[config.mk]
export PLATFORM = asap7
export DESIGN_NAME = slave_rd_resp
export DESIGN_NICKNAME = d
export VERILOG_FILES = /design/src/rtl/slave_rd_resp.sv
export SDC_FILE = /design/constraint.sdc
export NUM_CORES = 1
export LEC_CHECK = 0
export ABC_AREA = 0
export BUFFER_PORTS_ARGS = -buffer_cell BUFx2_ASAP7_75t_R
export CAP_MARGIN = 20
export CELL_PAD_IN_SITES_DETAIL_PLACEMENT = 1
export CELL_PAD_IN_SITES_GLOBAL_PLACEMENT = 2
export CORE_UTILIZATION = 33
export CORNER = BC
export DETAILED_ROUTE_END_ITERATION = 8
export PLACE_DENSITY_LB_ADDON = 0.1
export SYNTH_ARGS = -nofsm -noshare
export SYNTH_HDL_FRONTEND = slang
export SYNTH_SLANG_ARGS = --single-unit
export TNS_END_PERCENT = 5
[constraint.sdc]
# times in ps, capacitances in fF
create_clock -name clk -period 250 [get_ports clk]
set_input_delay 37.5 -clock clk [delete_from_list [all_inputs] [get_ports clk]]
set_output_delay 37.5 -clock clk [all_outputs]
set_load 2 [all_outputs]
[src/rtl/slave_rd_resp.sv]
// Register-slave read-response block: one-hot word capture into a small response FIFO.
// Optional macro SLAVE_RD_MULTI_OR_EN: multi-hot selects return the OR of the selected words.
module slave_rd_resp #(
  parameter int W_WIDTH   = 32,
  parameter int W_CNT     = 5,
  parameter int RSP_DEPTH = 2
) (
  input  logic                           clk,
  input  logic                           rst,
  input  logic                           rd_req,
  output logic                           rd_req_rdy,
  input  logic [W_CNT-1:0]               rd_words,
  input  logic [W_WIDTH*W_CNT-1:0]       all_words,
  output logic                           rd_vld,
  input  logic                           rd_rdy,
  output logic [W_WIDTH-1:0]             rd_data,
  output logic                           rd_err,
  output logic [$clog2(RSP_DEPTH+1)-1:0] rsp_cnt
);
  // Handshakes: a request transfers on a rising edge with rd_req && rd_req_rdy;
  // a response transfers on a rising edge with rd_vld && rd_rdy. The offering
  // side holds its payload stable until the transfer happens.

  localparam int CW = $clog2(RSP_DEPTH + 1);
  localparam int PW = (RSP_DEPTH > 1) ? $clog2(RSP_DEPTH) : 1;

  logic [CW-1:0]      cnt_q, cnt_d;
  logic [PW-1:0]      wr_ptr_q, wr_ptr_d;
  logic [PW-1:0]      rd_ptr_q, rd_ptr_d;
  logic [W_WIDTH:0]   mem_q [RSP_DEPTH];
  logic [W_WIDTH:0]   head;
  logic [W_WIDTH-1:0] sel_or;
  logic [W_WIDTH-1:0] new_data;
  logic               new_err;
  logic               one_hot;
  logic               push, pop;

  // Explicit wrap so RSP_DEPTH need not be a power of two.
  function automatic logic [PW-1:0] ptr_inc(input logic [PW-1:0] p);
    return (p == PW'(RSP_DEPTH - 1)) ? '0 : p + PW'(1);
  endfunction

  always_comb begin
    sel_or  = '0;
    one_hot = (rd_words != '0) && ((rd_words & (rd_words - W_CNT'(1))) == '0);
    for (int k = 0; k < W_CNT; k++) begin
      if (rd_words[k]) sel_or = sel_or | all_words[k*W_WIDTH +: W_WIDTH];
    end
    new_err = !one_hot;
`ifdef SLAVE_RD_MULTI_OR_EN
    new_data = sel_or;
`else
    new_data = one_hot ? sel_or : '0;
`endif
  end

  // A full FIFO refuses requests even when a pop lands on the same edge.
  assign rd_req_rdy = (cnt_q != CW'(RSP_DEPTH));
  assign rd_vld     = (cnt_q != '0);
  assign push       = rd_req && rd_req_rdy;
  assign pop        = rd_vld && rd_rdy;

  always_comb begin
    cnt_d    = cnt_q;
    wr_ptr_d = wr_ptr_q;
    rd_ptr_d = rd_ptr_q;
    if (push) wr_ptr_d = ptr_inc(wr_ptr_q);
    if (pop)  rd_ptr_d = ptr_inc(rd_ptr_q);
    case ({push, pop})
      2'b10:   cnt_d = cnt_q + CW'(1);
      2'b01:   cnt_d = cnt_q - CW'(1);
      default: cnt_d = cnt_q;
    endcase
  end

  always_ff @(posedge clk or posedge rst) begin
    if (rst) begin
      cnt_q    <= '0;
      wr_ptr_q <= '0;
      rd_ptr_q <= '0;
    end else begin
      cnt_q    <= cnt_d;
      wr_ptr_q <= wr_ptr_d;
      rd_ptr_q <= rd_ptr_d;
    end
  end

  // Storage needs no reset: entries are only visible while counted as valid.
  always_ff @(posedge clk) begin
    if (push) mem_q[wr_ptr_q] <= {new_err, new_data};
  end

  assign head    = mem_q[rd_ptr_q];
  assign rd_data = rd_vld ? head[W_WIDTH-1:0] : '0;
  assign rd_err  = rd_vld ? head[W_WIDTH] : 1'b0;
  assign rsp_cnt = cnt_q;

endmodule

# == Word-level counts from Yosys, hierarchy flattened ==
# Memory sizes are Yosys's and may differ from the RTL's.
# Cells that the tools add are included.
# word_totals
out_inout_bits,37
wordCells,38
rom_bits,0
n_memories,1
ff_bits,4
latch_bits,0
ram_bits,66
in_bits,169
# mem_list
name,words,word_bits,read_ports,rd_ports_with_merged_regs,wr,line_no,rtl
mem_q,2,33,1,0,1,30,logic [W_WIDTH:0] mem_q [RSP_DEPTH];
# classes
reduce_logical,8
order_cmp,0
bitwise_logic,5
muxes,13
n_div,0
addsub,5
eq_ne,3
shifts,0
mul,0
# op_table
op,n
$mux 32,7
$or 32x32->32,4
$and 5x5->5,1
$logic_not 5->1,1
$mux 1,5
$reduce_bool 5->1,1
$sub 5x1->5 const B,1
$pmux 2 s2,1
$reduce_bool 2->1,2
$logic_and 1x1->1,3
$add 1x1->1 const B,2
$add 2x1->2 const B,1
$eq 2x1->1 const B,1
$eq 2x2->1 const B,1
$ne 2x2->1 const B,1
$sub 2x1->2 const B,1
$logic_not 1->1,1

# == Depth between registers and ports, before layout ==
# Gate-level depths: netlist of run 1.
# depth
depth_word,10
depth_mapped,9
mapped_depth_nobuf,5

# == Least setup slack after synthesis of run 1 ==
# No wires, ideal clock.
# synth_path
path_type,reg-to-reg
from,reg cnt_q[1] (netlist: rsp_cnt[1])
to,mem mem_q[0][13] (netlist bit)
setup_slack_ps,65.0
arrival_time_ps,171.7
path_stages_with_launch,8
synth_period_minus_slack_ps,185.0
setup_time_ps,13.4
path_buffers,2
required_ps,236.6
path_cell_list,DFFASRHQNx1 > INVx2 > NAND2x2 > AND3x1 > BUFx3 > BUFx3 > NAND2x1 > OAI22x1
# synth_via
elab_chain_len,4
# synth_lines
element,line_no,rtl
"start, declared",27,"logic [CW-1:0] cnt_q, cnt_d;"
"start signal, assigned",82,cnt_q <= cnt_d;
$ne 2x2->1,58,assign rd_req_rdy = (cnt_q != CW'(RSP_DEPTH));
named net rd_req_rdy,11,"output logic rd_req_rdy,"
$logic_and 1x1->1,60,assign push = rd_req && rd_req_rdy;
$mux 1,90,"if (push) mem_q[wr_ptr_q] <= {new_err, new_data};"
$mux 1 (implied by the code),90,
"end, declared",30,
# The timed path passes the listed nets, and every way through them passes these cells.

# == Final worst setup path of run 1 ==
# layout_path
from,reg rd_ptr_q
to,out rd_data[31]
# layout_via
elab_chain_len,2
# layout_lines
element,line_no,rtl
"start, declared",29,"logic [PW-1:0] rd_ptr_q, rd_ptr_d;"
"start signal, assigned",84,rd_ptr_q <= rd_ptr_d;
$mem_v2 2x33,--,
$mux 32,94,assign rd_data = rd_vld ? head[W_WIDTH-1:0] : '0;
"end, declared",16,"output logic [W_WIDTH-1:0] rd_data,"
# No other way between the ends.

==> out/metrics.cfg, run 1 <==
[final_layout]
finalNonFillerCells = 778
layout.core_utilization = 0.426
num-nets-final = 842
mostFrequentLayoutCell = BUFx2_ASAP7_75t_R
diodes_inserted = 0
post_route_cells_drive_above_1_share = 0.516
mostFrequentLayoutCells = 207 x BUFx2_ASAP7_75t_R, 99 x NAND2x1_ASAP7_75t_R, 66 x DFFHQNx1_ASAP7_75t_R
synthToLayoutAreaGrowth_pct = 26.3

[placement]
hpwlAfterDp_um = 1400
place_inst = 760
place_worst_setup_slack_ps = 26.7
buffer_ports.inserted = 205
gpl.final_weighted_congestion = 0.569

[detailed_routing]
antenna_violating_nets_post_route = 0
wl_per_cell_um = 2.31
first_iter_violations = 104
detail_route.vias_per_cell = 6.90
post-route-drc-count = 0
routed-via-count = 5371
wirelength_um = 1800
drt_first_pass_iters = 4

[global_routing]
global_route_usage_over_all_layers = 0.0839
first_global_vias = 5304
pin_count_of_the_biggest_net_entering_global_routing = 49
grt_pass1_wl_um = 2770
gr-total-overflow = 0

[clock_network]
cts_buffer_count = 9
clock_sink_count = 70
clk_root_buffer_cell = BUFx4_ASAP7_75t_R
clkSlewWorstSetupHoldPaths_ps = 16
clk_path_buf_depth = 2
clk-insertion-delay-late_ps = 46
htree_num_levels = 3
clock_tree_from_tritoncts = done

[worst_setup_path]
family_with_the_most_delay_on_the_worst_path = flip-flops
critical_path_peak_fanout = 48
critical_path_class = flop to output pin
crit_end_element = output pin
crit_buf_inv = 2
timing.critical_path.required_ps = 213
slowest_delay_ps = 47
critical-path-slowest-cell = DFFASRHQNx1_ASAP7_75t_R
critical_path_arrival_ps = 203
critical_path.startpoint_type = flop
timing.critical_path.cells = BUFx6f -> NAND2x1 -> OA211x2 -> BUFx2

[timing]
unrepaired_setup_endpoints_after_global_routing = false
clock-skew-final_ps = 2.70
transition_time_at_the_pin_with_the_least_slew_margin_ps = 98.8
post-route-min-period_ps = 241
finalCritPeriodShare = 0.962
hold_viol_final = 0
setup_slack_ps = 9.47
setup-tns-final_ps = 0
maxClockFrequency_mhz = 4160
slew_headroom = 0.691
timing.final.setup_violations = 0
worst_hold_slack_ps = 2.30
max_slew_violations = 0

[power_and_ir_drop]
power.ir.vdd_worst_mv = 7.02
seq_power_share = 0.359
power.combinational.fraction = 0.494
power_leakage_nw = 46.6
power_switching_mw = 0.775
power-per-cell-area_mw_per_mm2 = 25400
power_report.internal_total_mw = 1.31
switching_share = 0.372
clockPowerShare = 0.147

[die]
die_height_um = 16.0
num_rows = 51
initial_core_util = 0.337
die_width_um = 16.0
core_region_um2 = 193
die_area_um2 = 257
io_pins = 206

[flow_run]
max_cap_violations = 0

[worst_hold_path]
min_path_type = input pin to asynchronous set/reset pin

[synthesis]
synthDominantCellAreaShare = 0.296
sequential_element_share_of_the_synthesized_area = 0.320
ys_ff_latch = 70
netlist.top_cell.by_area = DFFHQNx1_ASAP7_75t_R
synth.top_cells.by_area = DFFHQNx1_ASAP7_75t_R 30%, OAI22x1_ASAP7_75t_R 14%, NAND2x1_ASAP7_75t_R 13%
syn_area_per_cell_um2 = 0.134
ys_warn_count = 1
synth.cell_area_um2 = 64.9
synth_cell_types = 28
synthesis.instances = 483

[outcome]
outcome = complete, no violations

-- metrics by stage --
| stage | power (mW) | instance area (um^2) |
|---|---|---|
| floorplan | 1.55 | 65.0 |
| global placement | 1.78 | 80.0 |
| detailed placement | 1.79 | 80.0 |
| CTS | 2.09 | 81.8 |
| global route | 2.16 | 82.0 |
| finish | 2.08 | 82.0 |
-- sequential cells by signal, summed over array words and instances (netlist names) --
| name | cells |
|---|---|
| rd_ptr_q | 1 |
| wr_ptr_q | 1 |
| mem_q | 66 |
| rsp_cnt | 2 |
-- worst register-to-register path, stage delays in order, from the launching register on --
cell	delay, ps
DFFASRHQNx1_ASAP7_75t_R	49
BUFx3_ASAP7_75t_R	17
INVx2_ASAP7_75t_R	9
NAND2x2_ASAP7_75t_R	14
AND3x2_ASAP7_75t_R	25
BUFx3_ASAP7_75t_R	39
NAND2x1_ASAP7_75t_R	29
OAI22x1_ASAP7_75t_R	13
-- cell usage after synthesis --
cell / n
BUFx2_ASAP7_75t_R: 32
NOR2x1_ASAP7_75t_R: 3
OR3x1_ASAP7_75t_R: 2
OA211x2_ASAP7_75t_R: 34
AO32x1_ASAP7_75t_R: 1
INVx2_ASAP7_75t_R: 1
AND3x1_ASAP7_75t_R: 3
BUFx3_ASAP7_75t_R: 9
NAND2x1_ASAP7_75t_R: 99
BUFx4f_ASAP7_75t_R: 5
XNOR2x2_ASAP7_75t_R: 1
AO22x1_ASAP7_75t_R: 32
TIEHIx1_ASAP7_75t_R: 1
AO222x2_ASAP7_75t_R: 32
OA21x2_ASAP7_75t_R: 1
AOI21x1_ASAP7_75t_R: 1
AND2x2_ASAP7_75t_R: 2
AO21x1_ASAP7_75t_R: 6
OR5x1_ASAP7_75t_R: 2
NAND2x2_ASAP7_75t_R: 1
DFFHQNx1_ASAP7_75t_R: 66
OAI22x1_ASAP7_75t_R: 64
INVx1_ASAP7_75t_R: 41
OR2x2_ASAP7_75t_R: 33
DFFASRHQNx1_ASAP7_75t_R: 4
BUFx6f_ASAP7_75t_R: 1
XNOR2x1_ASAP7_75t_R: 1
BUFx12f_ASAP7_75t_R: 5
-- path summary, 6_finish.rpt --
kind	startpoint	endpoint	slack (ps)	depth (start not counted)
worst max-delay path	rd_ptr_q	rd_data[31]	9	4
worst min-delay path	rst	rd_ptr_q	2	3
worst max register to register	rsp_cnt[1]	mem_q[1][27]	41	7
worst min register to register	mem_q[1][27]	mem_q[1][27]	35	1
max in group asynchronous	rst	wr_ptr_q	235	3
min in group clk	rd_req	wr_ptr_q	12	3
-- kinds of logic after synthesis --
kind of cell | count (synthesis) | share of synthesized area
xor+xnor | 2 | 0.00517
other cells | 1 | 0.000674
compound gates | 171 | 0.369
simple gates | 145 | 0.197
flops | 70 | 0.320
buf+inv | 94 | 0.108
-- per-layer routing --
| metal | part of all wire | vias to the layer above | global-route usage | wire (um) |
|---|---|---|---|---|
| M1 | - | 2140 | - | - |
| M3 | 0.41 | 320 | 0.144 | 740 |
| M6 | 0 | 0 | 0 | 0 |
| M7 | 0 | - | 0 | 0 |
| M4 | 0.13 | 63 | 0.0528 | 234 |
| M2 | 0.43 | 2848 | 0.194 | 765 |
| M5 | 0.032 | 0 | 0.0240 | 57 |
-- area by class of cell --
type                            instances  area, um^2
Clock buffer                           14        1.68
Fill cell                            1271         111
Inverter                               42        1.85
Multi-Input combinational cell        318        37.1
Sequential cell                        70        20.8
Tap cell                              102        2.97
Tie cell                                4       0.175
Timing Repair Buffer                  228        17.4
-- power by group through the flow --
stage	clock network [mW]	registers (mW)	logic, mW
CTS	0.310	0.750	1.03
global placement	0	0.767	1.02
floorplan	0	0.759	0.793
detailed placement	0	0.768	1.02
global route	0.322	0.756	1.08
finish	0.305	0.748	1.03
-- what timing repair did --
item / CTS / global route
gates resized for setup: 0 / 1
hold endpoints to repair: 4 / 0
endpoints found under the setup margin: 30 / 29
hold buffers: 1 / 0
setup buffers: 1 / 2
Power figures use the tool's default switching activity.
==> inputs of run 2 (changes only) <==
--- a/config.mk
+++ b/config.mk
@@ -10,10 +10,12 @@
 export CAP_MARGIN = 20
 export CELL_PAD_IN_SITES_DETAIL_PLACEMENT = 1
 export CELL_PAD_IN_SITES_GLOBAL_PLACEMENT = 2
-export CORE_UTILIZATION = 33
+export CORE_UTILIZATION = 34
 export CORNER = BC
+export CTS_BUF_LIST = BUFx8_ASAP7_75t_R
 export DETAILED_ROUTE_END_ITERATION = 8
-export PLACE_DENSITY_LB_ADDON = 0.1
+export PLACE_DENSITY = 0.89
+export SLEW_MARGIN = 20
 export SYNTH_ARGS = -nofsm -noshare
 export SYNTH_HDL_FRONTEND = slang
 export SYNTH_SLANG_ARGS = --single-unit
==> run 2 against run 1 <==
Compared with the run above: sequential power rose by 0.8%; clock skew shrank 0.74 ps; total power is 1.9% higher; via count is 1.1% lower; die area decreased by 2.6%; fmax grew 1.2%; critical endpoint is now rd_data[21]; first-iteration DRC count up 0.96%; sequential cell count unchanged; clock power increased by 15%.
==> out/metrics.cfg, run 2 (synthesis results as in run 1) <==
[timing]
unrepaired_setup_endpoints_after_global_routing = false
setup-tns-final_ps = 0
slew_headroom = 0.597
timing.final.setup_violations = 0
clock-skew-final_ps = 1.95
finalCritPeriodShare = 0.951
transition_time_at_the_pin_with_the_least_slew_margin_ps = 129
post-route-min-period_ps = 238
max_slew_violations = 0
setup_slack_ps = 12.4
hold_viol_final = 0
maxClockFrequency_mhz = 4210

[global_routing]
pin_count_of_the_biggest_net_entering_global_routing = 68
grt_pass1_wl_um = 2640
first_global_vias = 5350
gr-total-overflow = 0
global_route_usage_over_all_layers = 0.0824

[power_and_ir_drop]
power.ir.vdd_worst_mv = 6.30
overall_power_mw = 2.12
power_leakage_nw = 46.3
power-per-cell-area_mw_per_mm2 = 25900

[worst_setup_path]
slowest_delay_ps = 59
crit_end_element = output pin
critical-path-slowest-cell = DFFASRHQNx1_ASAP7_75t_R
critical_path_peak_fanout = 26
critical_path.startpoint_type = flop
reg2reg_depth = 6
timing.critical_path.required_ps = 213
critical_path_arrival_ps = 200
timing.critical_path.cells = NAND2x2 -> BUFx6f -> OA211x2 -> BUFx2
critical_path_class = flop to output pin

[final_layout]
synthToLayoutAreaGrowth_pct = 26.0
post_route_cells_drive_above_1_share = 0.510
mostFrequentLayoutCell = BUFx2_ASAP7_75t_R
registers.top_by_ff_count = mem_q
num-nets-final = 836
finish.instance_area_um2 = 81.8
filler_cell_count = 1238
mostFrequentLayoutCells = 206 x BUFx2_ASAP7_75t_R, 98 x NAND2x1_ASAP7_75t_R, 66 x DFFHQNx1_ASAP7_75t_R
largest_register_ff_count = 66
diodes_inserted = 0

[detailed_routing]
routed-via-count = 5313
detail_route.vias_per_cell = 6.89
drt_first_pass_iters = 4
antenna_violating_nets_post_route = 0
post-route-drc-count = 0
wl_per_cell_um = 2.21
wirelength_um = 1700
first_iter_violations = 105

[clock_network]
clk_root_buffer_cell = BUFx8_ASAP7_75t_R
cts_buffer_count = 9
clock_sink_count = 70
clkSlewWorstSetupHoldPaths_ps = 12
htree_num_levels = 3
clk_path_buf_depth = 2
clk-insertion-delay-late_ps = 40
clock_tree_from_tritoncts = done

[die]
die_width_um = 15.8
io_pins = 206
core_region_um2 = 186
initial_core_util = 0.349
num_rows = 50
die_area_um2 = 250
die_height_um = 15.8

[placement]
gpl.final_weighted_congestion = 0.596
hpwlAfterDp_um = 1380
place_worst_setup_slack_ps = 42.8
buffer_ports.inserted = 205
place_area_um2 = 79.4

[flow_run]
max_cap_violations = 0

[outcome]
outcome = complete, no violations

[worst_hold_path]
min_path_type = input pin to asynchronous set/reset pin

==> run 2: layout make-up <==
type	count	area [um^2]	share of cell area
tie	4	0.175	0.00214
multi-input combinational	318	37.2	0.455
clock inverter	4	0.204	0.00250
timing repair buffer	222	16.8	0.205
sequential	70	20.8	0.254
clock buffer	11	1.92	0.0235
tap	100	2.92	0.0357
inverter	42	1.85	0.0226
==> run 2: worst paths after layout <==
check                                  start            to  slack [ps]
worst max-delay path              rsp_cnt[0]   rd_data[21]          12
worst min-delay path                     rst      rd_ptr_q           9
worst max register to register    rsp_cnt[0]   mem_q[0][6]          36
worst min register to register  mem_q[1][19]  mem_q[1][19]          36
max in group asynchronous                rst      wr_ptr_q         229
min in group clk                      rd_req      wr_ptr_q          18
==> run 2: stage by stage <==
stage                     hold slack, ps   util  instances
after floorplan                     32.8      -        486
after global placement              35.0  0.427        754
after detailed placement            35.4  0.427        754
after CTS                           8.32  0.439        770
after global routing                9.47  0.440        771
final                               9.31  0.440        771
==> run 2: worst max-delay path, delay by kind of cell, from the launching register on <==
| kind | cells | cell delay [ps] |
|---|---|---|
| buffers and inverters | 2 | 40 |
| DFF | 1 | 59 |
| AOI/OAI and AO/OA | 1 | 32 |
| and+or+nand+nor | 1 | 20 |
==> run 2: timing repair <==
item | in CTS | in global routing
hold endpoints to repair | 4 | 0
resized for setup | 0 | 1
setup buffers | 0 | 1
endpoints found under the setup margin | 0 | 24
hold buffers | 1 | 0
==> run 2: routing by layer <==
layer,wire length [um],up-vias,global-route usage
M1,-,2129,-
M2,695,2804,0.189
M3,704,316,0.144
M4,243,64,0.0461
M5,60,0,0.0273
M6,0,0,0
M7,0,-,0
==> run 2: power by group <==
group	switching, mW	internal, mW	leakage (nW)	total [mW]
logic	0.524	0.491	33.4	1.02
clock network	0.148	0.203	1.77	0.350
registers	0.105	0.649	11.2	0.754
total	0.777	1.34	46.3	2.12
==> inputs of run 3 (changes only) <==
--- a/config.mk
+++ b/config.mk
@@ -10,6 +10,7 @@
 export CAP_MARGIN = 20
 export CELL_PAD_IN_SITES_DETAIL_PLACEMENT = 1
 export CELL_PAD_IN_SITES_GLOBAL_PLACEMENT = 2
+export CORE_MARGIN = 0.5
 export CORE_UTILIZATION = 34
 export CORNER = BC
 export CTS_BUF_LIST = BUFx8_ASAP7_75t_R
==> run 3 against run 2 <==
Compared with the run above: cell area up 0.32%; cell count up 0.52%; highest routed layer unchanged; worst hold slack better by 1.0 ps.
==> out/metrics.cfg, run 3 (synthesis results as in run 1) <==
[clock_network]
clk_root_buffer_cell = BUFx8_ASAP7_75t_R
clock_sink_count = 70
clk-insertion-delay-late_ps = 40
clock_tree_from_tritoncts = done
htree_num_levels = 3
cts_buffer_count = 9
clkSlewWorstSetupHoldPaths_ps = 12
clk_path_buf_depth = 2

[global_routing]
first_global_vias = 5412
grt_pass1_wl_um = 2550
pin_count_of_the_biggest_net_entering_global_routing = 68
gr-total-overflow = 0
most_utilized_layer_in_the_global_route_result = M2
global_route_usage_over_all_layers = 0.0907
use_m3 = 0.170
use_m4 = 0.0447
grtUsagem2 = 0.206

[worst_setup_path]
crit_end_element = output pin
critical_path.startpoint_type = flop
timing.critical_path.required_ps = 213
cp.depth = 4
r2r_slack_ps = 49
reg2reg_depth = 6
worst_setup_path_startpoint = rsp_cnt[1]
critical_path.endpoint = rd_data[2]
critical_path_peak_fanout = 35
regToRegEndpoint = mem_q[0][7]
critical-path-slowest-cell = DFFASRHQNx1_ASAP7_75t_R
slowest_delay_ps = 52
critical_path_class = flop to output pin
crit_buf_inv = 2
timing.critical_path.cells = NAND2x1 -> BUFx3 -> OA211x2 -> BUFx2
critical_path_arrival_ps = 193
family_with_the_most_delay_on_the_worst_path = flip-flops
reg2reg_from = rsp_cnt[1]

[final_layout]
registers.top_by_ff_count = mem_q
largest_register_ff_count = 66
mostFrequentLayoutCell = BUFx2_ASAP7_75t_R
layout.core_utilization = 0.433
diodes_inserted = 0
post_route_cells_drive_above_1_share = 0.514
synthToLayoutAreaGrowth_pct = 26.4
num-nets-final = 837
mostFrequentLayoutCells = 206 x BUFx2_ASAP7_75t_R, 99 x NAND2x1_ASAP7_75t_R, 66 x DFFHQNx1_ASAP7_75t_R

[detailed_routing]
post-route-drc-count = 0
wirelength_um = 1640
drt_first_pass_iters = 4
wl_per_cell_um = 2.12
antenna_violating_nets_post_route = 0
routed-via-count = 5322
detail_route.vias_per_cell = 6.87
first_iter_violations = 113

[timing]
post-route-min-period_ps = 231
hold_viol_final = 0
unrepaired_setup_endpoints_after_global_routing = false
setup-tns-final_ps = 0
max_slew_violations = 0
finalCritPeriodShare = 0.924
setup_slack_ps = 19.0
transition_time_at_the_pin_with_the_least_slew_margin_ps = 144
timing.final.setup_violations = 0
clock-skew-final_ps = 2.20
maxClockFrequency_mhz = 4330
slew_headroom = 0.551

[power_and_ir_drop]
power_report.internal_total_mw = 1.34
overall_power_mw = 2.14
power_switching_mw = 0.809
switching_share = 0.377
power-per-cell-area_mw_per_mm2 = 26100
clockPowerShare = 0.175
power.ir.vdd_worst_mv = 6.77
power.combinational.fraction = 0.475
power_leakage_nw = 46.5
seq_power_share = 0.350

[die]
die_width_um = 14.8
die_height_um = 14.8
num_rows = 51
die_area_um2 = 220
core_region_um2 = 190
io_pins = 206
initial_core_util = 0.342

[worst_hold_path]
min_path_type = input pin to asynchronous set/reset pin

[placement]
buffer_ports.inserted = 205
gpl.final_weighted_congestion = 0.621
hpwlAfterDp_um = 1290
place_worst_setup_slack_ps = 43.1

[outcome]
outcome = complete, no violations

[flow_run]
max_cap_violations = 0

## run 3: changes by cell type in the layout (fill, tap and decap cells not counted), sizes merged
cell and delta:
INV +2
## run 3: metrics by stage
step / area (um^2) / hold slack [ps] / instances
detailed placement: 79.5 / 35.4 / 756
finish: 82.0 / 10.3 / 775
global route: 82.0 / 9.61 / 775
CTS: 81.9 / 8.61 / 773
floorplan: 65.0 / 32.8 / 486
global placement: 79.5 / 35.1 / 756
## run 3: cell type report
type                            count  area, um^2
Fill cell                        1246         108
Multi-Input combinational cell    318        37.1
Sequential cell                    70        20.8
Timing Repair Buffer              223        16.9
Tap cell                          102        2.97
Inverter                           42        1.85
Clock buffer                       10        1.75
Clock inverter                      6       0.554
Tie cell                            4       0.175
## run 3: power by group through the flow
stage | combinational, mW | sequential, mW | clock (mW)
after floorplan | 0.793 | 0.759 | 0
after global placement | 1.00 | 0.766 | 0
after detailed placement | 1.02 | 0.769 | 0
after CTS | 1.02 | 0.754 | 0.381
after global routing | 1.07 | 0.759 | 0.392
final | 1.02 | 0.751 | 0.376
## run 3: worst reg2reg max path, stage delays in order, from the launching register on
cell,delay [ps]
DFFASRHQNx1_ASAP7_75t_R,52
INVx2_ASAP7_75t_R,16
NAND2x2_ASAP7_75t_R,16
AND3x2_ASAP7_75t_R,25
BUFx6f_ASAP7_75t_R,32
NAND2x1_ASAP7_75t_R,36
OAI22x1_ASAP7_75t_R,13
## run 3: how the worst min path moves through the flow
stage / depth (start not counted) / slack, ps / end
after floorplan: 1 / 33 / rd_ptr_q
after global routing: 3 / 10 / rsp_cnt[1]
final: 3 / 10 / rsp_cnt[0]
after global placement: 1 / 35 / mem_q[1][26]
after detailed placement: 1 / 35 / mem_q[1][17]
after CTS: 3 / 9 / wr_ptr_q
## run 3: repair_timing
action	CTS	global route
gates resized for setup	0	0
hold buffers	1	0
setup buffers	0	2
setup endpoints to repair	0	6
endpoints found under the hold margin	4	0
## run 3: per-layer routing
| layer | up-vias | wire length [um] |
|---|---|---|
| M7 | - | 0 |
| M6 | 0 | 0 |
| M5 | 0 | 52 |
| M4 | 68 | 219 |
| M3 | 329 | 720 |
| M2 | 2794 | 647 |
| M1 | 2131 | - |
